File: config.mk
export PLATFORM = asap7
export DESIGN_NAME = fifo_serial_drain
export DESIGN_NICKNAME = d
export VERILOG_FILES = /design/src/rtl/fifo_serial_drain.sv
export SDC_FILE = /design/constraint.sdc
export NUM_CORES = 1
export LEC_CHECK = 0
export BUFFER_PORTS_ARGS = -buffer_cell BUFx2_ASAP7_75t_R
export CAP_MARGIN = 0
export CORE_UTILIZATION = 30
export CORNER = BC
export DETAILED_ROUTE_END_ITERATION = 8
export PLACE_DENSITY = 0.55
export SLEW_MARGIN = 10
export SYNTH_ARGS = -nofsm -noshare
export SYNTH_HDL_FRONTEND = slang
export SYNTH_SLANG_ARGS = --single-unit
File: constraint.sdc
# times in ps, capacitances in fF
create_clock -name CLK -period 660 [get_ports CLK]
set_input_delay 99 -clock CLK [delete_from_list [all_inputs] [get_ports CLK]]
set_output_delay 99 -clock CLK [all_outputs]
set_load 0.5 [all_outputs]
File: src/rtl/fifo_serial_drain.sv
// Read-side FIFO consumer: pops one word at a time and sends it as a framed,
// parity-protected serial character (start, DATA_W bits MSB first, parity, stop).
module fifo_serial_drain #(
   parameter int DATA_W     = 16,
   parameter int BIT_DIV    = 4,
   parameter int PARITY_ODD = 0
) (
   input  logic              CLK,
   input  logic              RST_N,
   input  logic              ENABLE,
   input  logic              QUEUE_EMPTY,
   output logic              RD,
   input  logic [DATA_W-1:0] DOUT,
   output logic              TX,
   output logic              BUSY,
   output logic [15:0]       WORD_CNT
);

   localparam int DIV_W = (BIT_DIV > 1) ? $clog2(BIT_DIV) : 1;
   localparam int BIT_W = (DATA_W > 1) ? $clog2(DATA_W) : 1;
   localparam logic [DIV_W-1:0] DIV_LAST = DIV_W'(BIT_DIV - 1);
   localparam logic [BIT_W-1:0] BIT_LAST = BIT_W'(DATA_W - 1);

   typedef enum logic [2:0] {
      S_IDLE, S_POP, S_CAPT, S_START, S_DATA, S_PARITY, S_STOP
   } state_t;

   state_t            r_state;
   logic [DIV_W-1:0]  r_div;
   logic [BIT_W-1:0]  r_bit;
   logic [DATA_W-1:0] r_shift;
   logic              r_par;
   logic              r_rd;
   logic              r_tx;
   logic              r_busy;
   logic [15:0]       r_cnt;

   logic w_go;
   logic w_bit_end;

   assign w_go      = ENABLE & ~QUEUE_EMPTY;
   assign w_bit_end = (r_div == DIV_LAST);

   always_ff @(posedge CLK or negedge RST_N) begin
      if (!RST_N) begin
         r_state <= S_IDLE;
         r_div   <= '0;
         r_bit   <= '0;
         r_shift <= '0;
         r_par   <= 1'b0;
         r_rd    <= 1'b0;
         r_tx    <= 1'b1;
         r_busy  <= 1'b0;
         r_cnt   <= '0;
      end else begin
         r_rd <= 1'b0;
         case (r_state)
            S_IDLE: begin
               if (w_go) begin
                  r_state <= S_POP;
                  r_rd    <= 1'b1;
                  r_busy  <= 1'b1;
               end
            end
            S_POP: begin
               r_state <= S_CAPT;
            end
            // DOUT is valid in this cycle, one cycle after the read strobe
            S_CAPT: begin
               r_shift <= DOUT;
               r_par   <= (PARITY_ODD != 0) ? ~^DOUT : ^DOUT;
               r_div   <= '0;
               r_tx    <= 1'b0;
               r_state <= S_START;
            end
            S_START: begin
               if (w_bit_end) begin
                  r_div   <= '0;
                  r_bit   <= '0;
                  r_tx    <= r_shift[DATA_W-1];
                  r_shift <= {r_shift[DATA_W-2:0], 1'b0};
                  r_state <= S_DATA;
               end else begin
                  r_div <= r_div + 1'b1;
               end
            end
            S_DATA: begin
               if (w_bit_end) begin
                  r_div <= '0;
                  if (r_bit == BIT_LAST) begin
                     r_tx    <= r_par;
                     r_state <= S_PARITY;
                  end else begin
                     r_bit   <= r_bit + 1'b1;
                     r_tx    <= r_shift[DATA_W-1];
                     r_shift <= {r_shift[DATA_W-2:0], 1'b0};
                  end
               end else begin
                  r_div <= r_div + 1'b1;
               end
            end
            S_PARITY: begin
               if (w_bit_end) begin
                  r_div   <= '0;
                  r_tx    <= 1'b1;
                  r_state <= S_STOP;
               end else begin
                  r_div <= r_div + 1'b1;
               end
            end
            S_STOP: begin
               if (w_bit_end) begin
                  r_div <= '0;
                  r_cnt <= r_cnt + 16'd1;
                  if (w_go) begin
                     r_state <= S_POP;
                     r_rd    <= 1'b1;
                  end else begin
                     r_state <= S_IDLE;
                     r_busy  <= 1'b0;
                  end
               end else begin
                  r_div <= r_div + 1'b1;
               end
            end
            default: begin
               r_state <= S_IDLE;
               r_busy  <= 1'b0;
               r_tx    <= 1'b1;
            end
         endcase
      end
   end

   assign RD       = r_rd;
   assign TX       = r_tx;
   assign BUSY     = r_busy;
   assign WORD_CNT = r_cnt;

endmodule

Word-level counts from Yosys, hierarchy flattened
Cells that the tools add are included.
{ "word_totals": {"mem_bits_ro": 0, "ramBits": 0, "n_memories": 0, "output_inout_bits": 19, "in_bits": 20, "ff_bits": 45, "latch_bits": 0} }
{ "op_classes": {"add_sub_neg": 3, "n_reduce_logical": 14, "mul": 0, "n_lt_le_gt_ge": 0, "eq_ne": 16, "n_shift": 0, "bitwise_logic": 4, "muxes": 30, "n_div": 0} }
{ "ops": {"columns": ["operator", "count"], "rows": [
  ["16-bit 2-to-1 mux", 3],
  ["16-bit one-hot mux with 3 select lines", 1],
  ["3-bit one-hot mux with 7 select lines", 1],
  ["3-bit 2-to-1 mux", 6],
  ["16-bit by 1-bit adder with 16-bit output (second input constant)", 1],
  ["2-bit != test (second input constant)", 8],
  ["4-bit AND reduction", 4],
  ["16-bit XOR reduction", 1],
  ["4-bit 2-to-1 mux", 3],
  ["1-bit 2-to-1 mux", 10],
  ["3-bit equality test (second input constant)", 3],
  ["4-bit one-hot mux with 2 select lines", 1],
  ["3-bit by 2-bit equality test with 1-bit output (second input constant)", 2],
  ["6-bit AND reduction", 1],
  ["1-bit one-hot mux with 5 select lines", 1],
  ["5-bit OR reduction", 1],
  ["4-bit by 1-bit adder with 4-bit output (second input constant)", 1],
  ["4-bit equality test (second input constant)", 1],
  ["2-bit one-hot mux with 2 select lines", 1],
  ["2-bit nonzero test", 2],
  ["4-bit OR reduction", 1],
  ["3-bit by 1-bit equality test with 1-bit output (second input constant)", 1],
  ["3-bit zero test", 1],
  ["1-bit inverter", 3],
  ["other kinds (9)", 9]
]} }

Longest topological paths before layout
Gate-level depths: netlist (run 1).
{ "depth": {"ltp_word": 5, "depth_mapped": 7, "mapped_depth_nobuf": 5} }

Worst setup path after synthesis (run 1)
OpenSTA, ideal clock, no wires.
{ "synth_path": {"kind": "register -> register", "from": "reg r_state[0]", "to": "reg r_cnt[15] (netlist: WORD_CNT[15])", "path_stages_with_launch": 7, "t_required_ps": 644.8, "slack_ps": 423.3, "arrival_ps": 221.6, "synth_period_minus_slack_ps": 236.7, "path_cell_list": "DFFASRHQNx1 > INVx1 > BUFx2 > OR5x2 > OR5x2 > OR5x1 > XNOR2x1"} }
{ "synth_via": {"elab_chain_cells": 2} }
{ "synth_lines": {"columns": ["element", "line_no", "rtl"], "rows": [
  ["from (decl)", "28", "state_t r_state;"],
  ["from (signal assigned)", "46", "r_state <= S_IDLE;"],
  ["from (signal assigned)", "60", "r_state <= S_POP;"],
  ["from (signal assigned)", "66", "r_state <= S_CAPT;"],
  ["3-bit equality test", "57", "case (r_state)"],
  ["2-bit AND reduction (no source line)", null, null],
  ["to (signal assigned)", "114", "r_cnt <= r_cnt + 16'd1;"],
  ["to (decl)", "36", "logic [15:0] r_cnt;"]
]} }
No other way between the ends.
A chain may end at the register's enable or synchronous reset.

Final worst setup path (run 1)
{ "layout_path": {"from": "reg r_state[0]", "to": "reg r_shift[13]"} }
{ "layout_via": {"elab_chain_cells": 3, "word_cells_on_any_way": 9, "cone_classes": "eq/ne (6); mux (1); reduce/logical (2)"} }
{ "layout_lines": {"columns": ["element", "line_no", "rtl"], "rows": [
  ["3-bit equality test / 3-bit by 2-bit equality test with 1-bit output (equally long branches)", "57", null],
  ["2-bit != test (no source line) / 3-bit nonzero test (equally long branches)", null, null],
  ["4-bit AND reduction (no source line)", null, null],
  ["to (signal assigned)", "81", "r_shift <= {r_shift[DATA_W-2:0], 1'b0};"],
  ["to (signal assigned)", "96", "r_shift <= {r_shift[DATA_W-2:0], 1'b0};"],
  ["to (decl)", "31", "logic [DATA_W-1:0] r_shift;"]
]} }
Several ways; a longest one is shown, not always the timed one.

==> results.cfg, run 1 <==
[status]
status = finished clean

[clock_tree]
clk_latency_ps = 44
cts_buffers = 5
ctsHoldBuffers = 0
clk_pin_slew_ps = 22
cts-root-buf = BUFx4
ctsResizeCount = 0
cts_setup_buffers = 0
clockBufferDepth = 2
htree_num_levels = 2
cts_tree = done
cts_num_sinks = 45

[synthesis]
synth_comb_area_leader = compound AO/OA/AOI/OAI gates
synthSimpleGateAreaFrac = 0.147
yosysWarnings = 1
synth_flop_cell = DFFASRHQNx1
synth_top_area_share = 0.434
synth-adder-area-share = 0
synth_top_cell_by_area = DFFASRHQNx1
seq_area_frac_synth = 0.434
synthXorXnorAreaFrac = 0.132
async_flop_share = 1.00
syn_area_per_cell_um2 = 0.144
ys_types = 31
synth_area_leaders = DFFASRHQNx1 43%, XNOR2x2 11%, AO21x1 6.7%
netlist_instances = 274
synth_compound_area_frac = 0.211
syn_area_um2 = 39.3
ys_ff_latch = 45

[timing]
slew_headroom = 0.466
hold_viol = 0
skew_ps = 3.15
grt_setup_unrepaired = false
clock.fmax_mhz = 3250
fin_crit_ps = 308
period_share = 0.466
maxSlewViolCount = 0
finalSetupTns_ps = 0
worst_pin_slew_ps = 171
finalSetupViolations = 0

[cells_and_area]
fillers = 633
antennaDiodeCount = 0
final_cell_mix = 45 x DFFASRHQNx1, 45 x TIEHIx1, 44 x INVx1
finalNetCount = 370
utilization = 0.359
synthToLayoutAreaGrowth_pct = 17.9
drive_gt1_frac = 0.328
final_cell_area_um2 = 46.4
layout.cells.non_filler = 435

[grt]
grt_max_degree = 46
grt_pass1_wl_um = 1160
grt_pass1_vias = 2528
globalRouteTotalUtil = 0.0498
grt-ovfl-total = 0

[route]
wl_per_cell_um = 1.63
antenna_left = 0
vias_per_cell = 6.11
num_vias = 2656
drc_errors = 0
drt_iter0_markers = 50
wl_um = 709
firstDrtPassIters = 4

[worst_setup_path]
crit_chain = INVx1 > OR3x1 > NAND2x1 > OA211x2 > AOI21x1
worstPathRequired_ps = 697
path_max_fanout = 19
rr_endpoint = r_shift[13]
r2r_slack_ps = 352
critical_path.max_stage_delay_ps = 79
r2r_cells = 5
critical_path_buf_inv_count = 1
cp-end-kind = register
critPathSlowestCell = DFFASRHQNx1
worstSetupPathType = register to register
critical_path.startpoint_type = register
arrival_ps = 345
critical_path.top_delay_family = simple AND/OR/NAND/NOR gates
r2r-start = r_state[0]
startpoint = r_state[0]

[floorplanning]
die_x_um = 13.5
die_h_um = 13.5
die-area_um2 = 181
io_pins = 39
start_util = 0.304
rows = 42
coreArea_um2 = 129

[min_path]
min_to = r_shift[11]
hold_class = register to register
hold_start = r_shift[11]
hold_path_depth = 1

[pwr]
powerDensity_mw_per_mm2 = 3530
ir_worst_vdd_v = 0.00102
p_sw_uw = 51.4
leakage_uw = 0.0248
p_clk_frac = 0.422
power_uw = 164
p_seq_frac = 0.412
internal_power_uw = 112
comb_power_share = 0.166
swShare = 0.314

[placed_design]
place_area_um2 = 45.4
placedCellCount = 427
place_hpwl_um = 510
finalWeightedCongestion = 0.532
io_buffers = 38

[job]
drv_cap = 0
## worst register-to-register path, stage by stage, from the launching register on
cell and delay [ps]:
DFFASRHQNx1 79, INVx1 49, OR3x1 69, NAND2x1 62, OA211x2 35, AOI21x1 7
## cells by family (layout without fill, tap and decap cells)
group | Yosys count | in the layout
and+or+nand+nor | 61 | 61
AOI/OAI and AO/OA | 78 | 78
buffers and inverters | 57 | 90
xor gates and xnor gates | 32 | 32
other | 1 | 45
DFF | 45 | 45
## Yosys cell counts (2+ instances only)
library cell   n
AND2x2         6
XNOR2x1        3
OR2x2          4
NOR2x1         9
BUFx2         11
AOI21x1       16
DFFASRHQNx1   45
AOI22x1        2
AND4x1         4
XNOR2x2       28
NAND2x1        7
OR3x4          4
OR4x1          4
AND3x1         6
INVx1         44
OAI21x1        5
OR5x2          2
OA211x2       19
AO21x1        30
OA21x2         3
OR3x1         12
## layout make-up
class	instances	area (um2)	area share
multi-input combinational	171	19.2	0.415
sequential	45	17.1	0.368
timing repair buffer	38	2.77	0.0597
tap	84	2.45	0.0528
tie	45	1.97	0.0425
inverter	44	1.92	0.0415
clock buffer	6	0.744	0.0160
clock inverter	2	0.204	0.00440
## power by group through the flow
stage                     clock network (uW)  logic [uW]  registers, uW
after floorplan                            0        20.4           69.2
after global placement                     0        27.4           69.5
after detailed placement                   0        27.6           69.5
after CTS                               70.3        27.6           67.5
after global routing                    73.2        28.8           67.6
final                                   69.1        27.2           67.4
## per-layer routing
layer | vias to the layer above | GRT usage | wire (um)
M1 | 1019 | - | -
M2 | 1484 | 0.115 | 285
M3 | 124 | 0.0922 | 338
M4 | 29 | 0.0164 | 50
M5 | 0 | 0.0216 | 34
M6 | 0 | 0 | 0
M7 | - | 0 | 0
## worst max path at each step
stage,end,slack (ps),depth (start not counted)
2_1_floorplan,WORD_CNT[15],423,6
4_1_cts,r_shift[13],357,5
6_report,r_shift[13],352,5
5_1_grt,r_shift[13],341,5
3_3_place_gp,r_shift[13],364,5
3_5_place_dp,r_shift[8],358,5
## per-stage QoR
step | hold slack [ps] | setup WS, ps
CTS | 39.8 | 357
global placement | 39.1 | 364
global route | 40.5 | 341
detailed placement | 39.4 | 358
finish | 39.4 | 352
floorplan | 38.0 | 423
## registers in the layout, indices dropped and copies added, names as in the netlist
| signal | cells |
|---|---|
| BUSY | 1 |
| RD | 1 |
| TX | 1 |
| WORD_CNT | 16 |
| r_bit | 4 |
| r_div | 2 |
| r_par | 1 |
| r_shift | 16 |
| r_state | 3 |
(Power assumes the default switching activity.)
==> run 2: changes to the inputs <==
- clock period: 660 -> 301 ps (I/O delays scaled with it)
==> run 2 against run 1 <==
  * Register-to-register slack worse by 320 ps
  * Utilization increased by 0.43 points
  * First-iteration DRC count fell by 6.0%
  * Worst hold slack got worse by 30 ps
  * Sequential power rose by 120%
  * Fmax up 14%
  * Final area grew 1.2%
  * Sequential share of layout area decreased by 0.43 points
  * Critical endpoint is now r_shift[5]
  * Largest power group unchanged
==> results.cfg, run 2 (synthesis results as in run 1) <==
[worst_setup_path]
crit_chain = INVx1 > OR3x1 > NAND2x1 > OA211x2 > AOI21x1
worstSetupPathType = register to register
critPathSlowestCell = DFFASRHQNx1
cp-end-kind = register
path_max_fanout = 19
arrival_ps = 309
critical_path.startpoint_type = register
critical_path.max_stage_delay_ps = 66
worstPathRequired_ps = 340

[cells_and_area]
antennaDiodeCount = 0
utilization = 0.363
synthToLayoutAreaGrowth_pct = 19.3
fillers = 677
finalNetCount = 375
layout.cells.non_filler = 440
final_cell_mix = 45 x DFFASRHQNx1, 45 x TIEHIx1, 44 x INVx1
drive_gt1_frac = 0.337

[pwr]
p_seq_frac = 0.396
leakage_uw = 0.0256
p_sw_uw = 107
swShare = 0.288
power_uw = 373
ir_worst_vdd_v = 0.00201
comb_power_share = 0.160
internal_power_uw = 265
p_clk_frac = 0.443
powerDensity_mw_per_mm2 = 7950

[grt]
grt_max_degree = 25
grt_pass1_wl_um = 1180
grt-ovfl-total = 0
grt_pass1_vias = 2527
globalRouteTotalUtil = 0.0505

[route]
drc_errors = 0
num_vias = 2705
antenna_left = 0
firstDrtPassIters = 4
wl_per_cell_um = 1.65
drt_iter0_markers = 47
wl_um = 726
vias_per_cell = 6.15

[timing]
worst_pin_slew_ps = 107
maxSlewViolCount = 0
grt_setup_unrepaired = false
finalSetupViolations = 0
hold_viol = 0
finalSetupTns_ps = 0
period_share = 0.897
skew_ps = 2.44
slew_headroom = 0.664
clock.fmax_mhz = 3700
fin_crit_ps = 270

[floorplanning]
start_util = 0.304
die_h_um = 13.5
io_pins = 39
coreArea_um2 = 129
die_x_um = 13.5
rows = 42
die-area_um2 = 181

[clock_tree]
htree_num_levels = 2
cts_num_sinks = 45
clk_latency_ps = 44
cts_tree = done
ctsResizeCount = 0
cts_buffers = 5
clk_pin_slew_ps = 20
ctsHoldBuffers = 0
cts_setup_buffers = 0
clockBufferDepth = 2
cts-root-buf = BUFx4

[min_path]
hold_class = input pin to async pin

[placed_design]
placedCellCount = 432
place_hpwl_um = 526
finalWeightedCongestion = 0.515
io_buffers = 38

[status]
status = finished clean

[job]
drv_cap = 0
run 2: changes by cell type in the layout (fill, tap and decap cells not counted), sizes merged:
cell / delta
BUF: +6
INV: -1
run 2: path summary, 6_finish.rpt:
check | to | slack (ps) | depth (start not counted) | from
max | r_shift[5] | 31 | 5 | r_state[2]
min | r_bit[3] | 10 | 1 | RST_N
max reg2reg | r_shift[5] | 31 | 5 | r_state[2]
min reg2reg | r_shift[4] | 39 | 1 | r_shift[4]
max in group asynchronous | WORD_CNT[13] | 231 | 2 | RST_N
min in group CLK | r_shift[0] | 23 | 3 | DOUT[0]
run 2: power by group through the flow:
stage | Clock, uW | Sequential (uW) | Combinational (uW)
floorplan | 0 | 152 | 44.7
global placement | 0 | 152 | 60.1
detailed placement | 0 | 152 | 60.4
CTS | 168 | 148 | 60.4
global route | 176 | 148 | 63.4
finish | 165 | 148 | 59.8
run 2: final cells by class:
cell class | count | area, um2 | share of cell area
flip-flops and latches | 45 | 17.1 | 0.364
inverters | 44 | 1.92 | 0.0410
clock buffers | 7 | 0.977 | 0.0208
well taps | 84 | 2.45 | 0.0522
tie cells | 45 | 1.97 | 0.0420
clock inverters | 1 | 0.0875 | 0.00186
repair buffers | 43 | 3.21 | 0.0684
multi-input cells | 171 | 19.2 | 0.410
run 2: worst max-delay path: cells and delay by family (launching register included):
kind	cells	cell delay [ps]
flops	1	66
simple gates	2	124
buf+inv	1	31
compound gates	2	40
run 2: per-layer routing:
layer | up-vias | routed length (um) | track usage
M1 | 1028 | - | -
M2 | 1530 | 306 | 0.121
M7 | - | 0 | 0
M6 | 0 | 0 | 0
M3 | 119 | 341 | 0.0940
M5 | 0 | 27 | 0.0176
M4 | 28 | 50 | 0.0155
run 2: through the flow:
| stage | setup slack, ps | hold slack (ps) | cell area (um2) |
|---|---|---|---|
| finish | 30.9 | 9.83 | 46.9 |
| global route | 18.5 | 9.82 | 46.9 |
| CTS | 32.9 | 10.5 | 46.9 |
| detailed placement | 35.3 | 39.3 | 45.9 |
| global placement | 39.9 | 39.2 | 45.9 |
| floorplan | 64.3 | 19.4 | 41.3 |
==> run 3: changes to the inputs <==
- PLACE_DENSITY: 0.55 -> default
==> run 3 against run 2 <==
  * Die area unchanged
  * Clock skew increased by 0.54 ps
  * Clock-buffer cell count fell by 2
  * Setup slack better by 4.2 ps
  * First-iteration DRC count is 23% higher
  * Sequential power about the same
  * Via count is the same
  * Critical path depth is 1 higher
  * Utilization is essentially flat
  * Combinational power is 0.7% lower
  * Cell count up 0.23%
==> results.cfg, run 3 (synthesis results as in run 1) <==
[grt]
grt_pass1_vias = 2607
grt_pass1_wl_um = 1220
globalRouteTotalUtil = 0.0509
grt_max_degree = 46
grt-ovfl-total = 0

[route]
firstDrtPassIters = 3
drc_errors = 0
wl_m4_um = 50
vias_per_cell = 6.13
antenna_left = 0
wl_m3_um = 353
num_vias = 2705
wl_m2_um = 295
drt_iter0_markers = 58
wl_per_cell_um = 1.63
wl_um = 720

[timing]
hold_viol = 0
finalSetupTns_ps = 0
skew_ps = 2.97
maxSlewViolCount = 0
period_share = 0.883
grt_setup_unrepaired = false
finalSetupViolations = 0
slew_headroom = 0.522
clock.fmax_mhz = 3760
worst_pin_slew_ps = 153
holdWs_ps = 22.9
fin_crit_ps = 266

[status]
status = finished clean

[cells_and_area]
finalNetCount = 376
multi_input_area_um2 = 19.2
fillers = 626
layout.cells.non_filler = 441
synthToLayoutAreaGrowth_pct = 19.4
final_cell_mix = 45 x DFFASRHQNx1, 45 x TIEHIx1, 44 x INVx1
area.sequential_um2 = 17.1
drive_gt1_frac = 0.339
antennaDiodeCount = 0

[min_path]
hold_class = input pin to register
hold_start = DOUT[0]
hold_path_depth = 3
min_to = r_shift[0]

[clock_tree]
clk_latency_ps = 45
htree_num_levels = 2
clockBufferDepth = 2
cts_num_sinks = 45
clk_pin_slew_ps = 22
ctsResizeCount = 0
cts_buffers = 5
ctsHoldBuffers = 0
cts_tree = done
cts_setup_buffers = 0
cts-root-buf = BUFx4

[job]
drv_cap = 0

[worst_setup_path]
worstPathRequired_ps = 339
path_max_fanout = 19
arrival_ps = 304
rr_endpoint = r_shift[5]
r2r_cells = 6
cp-end-kind = register
critical_path.startpoint_type = register
r2r_slack_ps = 35
startpoint = r_state[2]
r2r-start = r_state[2]
worstSetupPathType = register to register

[placed_design]
finalWeightedCongestion = 0.513
io_buffers = 38
placedCellCount = 433
place_hpwl_um = 522

[pwr]
ir_worst_vdd_v = 0.00215
powerDensity_mw_per_mm2 = 7310
p_seq_frac = 0.430
p_sw_uw = 117
p_clk_frac = 0.397
swShare = 0.340
leakage_uw = 0.0254
comb_power_share = 0.173
internal_power_uw = 227

[floorplanning]
die_h_um = 13.5
start_util = 0.304
coreArea_um2 = 129
die-area_um2 = 181
rows = 42
die_x_um = 13.5
io_pins = 39
## run 3: worst max-delay path by stage
stage / slack [ps] / depth (start not counted) / endpoint
after detailed placement: 43 / 6 / r_shift[9]
final: 35 / 6 / r_shift[5]
after global placement: 47 / 6 / r_shift[15]
after CTS: 38 / 6 / r_shift[15]
after global routing: 27 / 6 / r_shift[11]
after floorplan: 64 / 6 / WORD_CNT[15]
## run 3: power groups by stage
| stage | sequential, uW | clock (uW) | combinational (uW) |
|---|---|---|---|
| after global placement | 152 | 0 | 59.6 |
| after detailed placement | 152 | 0 | 59.9 |
| after floorplan | 152 | 0 | 44.7 |
| after CTS | 148 | 139 | 59.9 |
| after global routing | 148 | 146 | 62.7 |
| final | 148 | 136 | 59.4 |
## run 3: worst max-delay path, stage by stage (launching register included)
cell and delay, ps:
DFFASRHQNx1 45, BUFx3 24, INVx1 23, OR3x1 61, NAND2x1 62, OA211x2 33, AOI21x1 7
## run 3: per-layer routing
layer  track usage  vias up  share of wire
M1               -     1029              -
M2           0.118     1527           0.41
M3           0.100      120           0.49
M4          0.0162       29          0.069
M5          0.0139        0          0.028
M6               0        0              0
M7               0        -              0
## run 3: layout make-up
cell class                 count  share of cell area
inverter                      44              0.0410
clock buffer                   5              0.0109
multi-input combinational    171               0.410
timing repair buffer          44              0.0702
tie                           45              0.0419
sequential                    45               0.363
clock inverter                 3              0.0109
tap                           84              0.0522
## run 3: per-stage QoR
stage,util,area (um2),worst slack (ps),power [uW]
global placement,0.356,45.9,46.6,212
CTS,0.363,47.0,38.1,347
floorplan,-,41.3,64.3,196
finish,0.363,47.0,35.1,343
detailed placement,0.356,45.9,42.8,212
global route,0.363,47.0,27.5,357
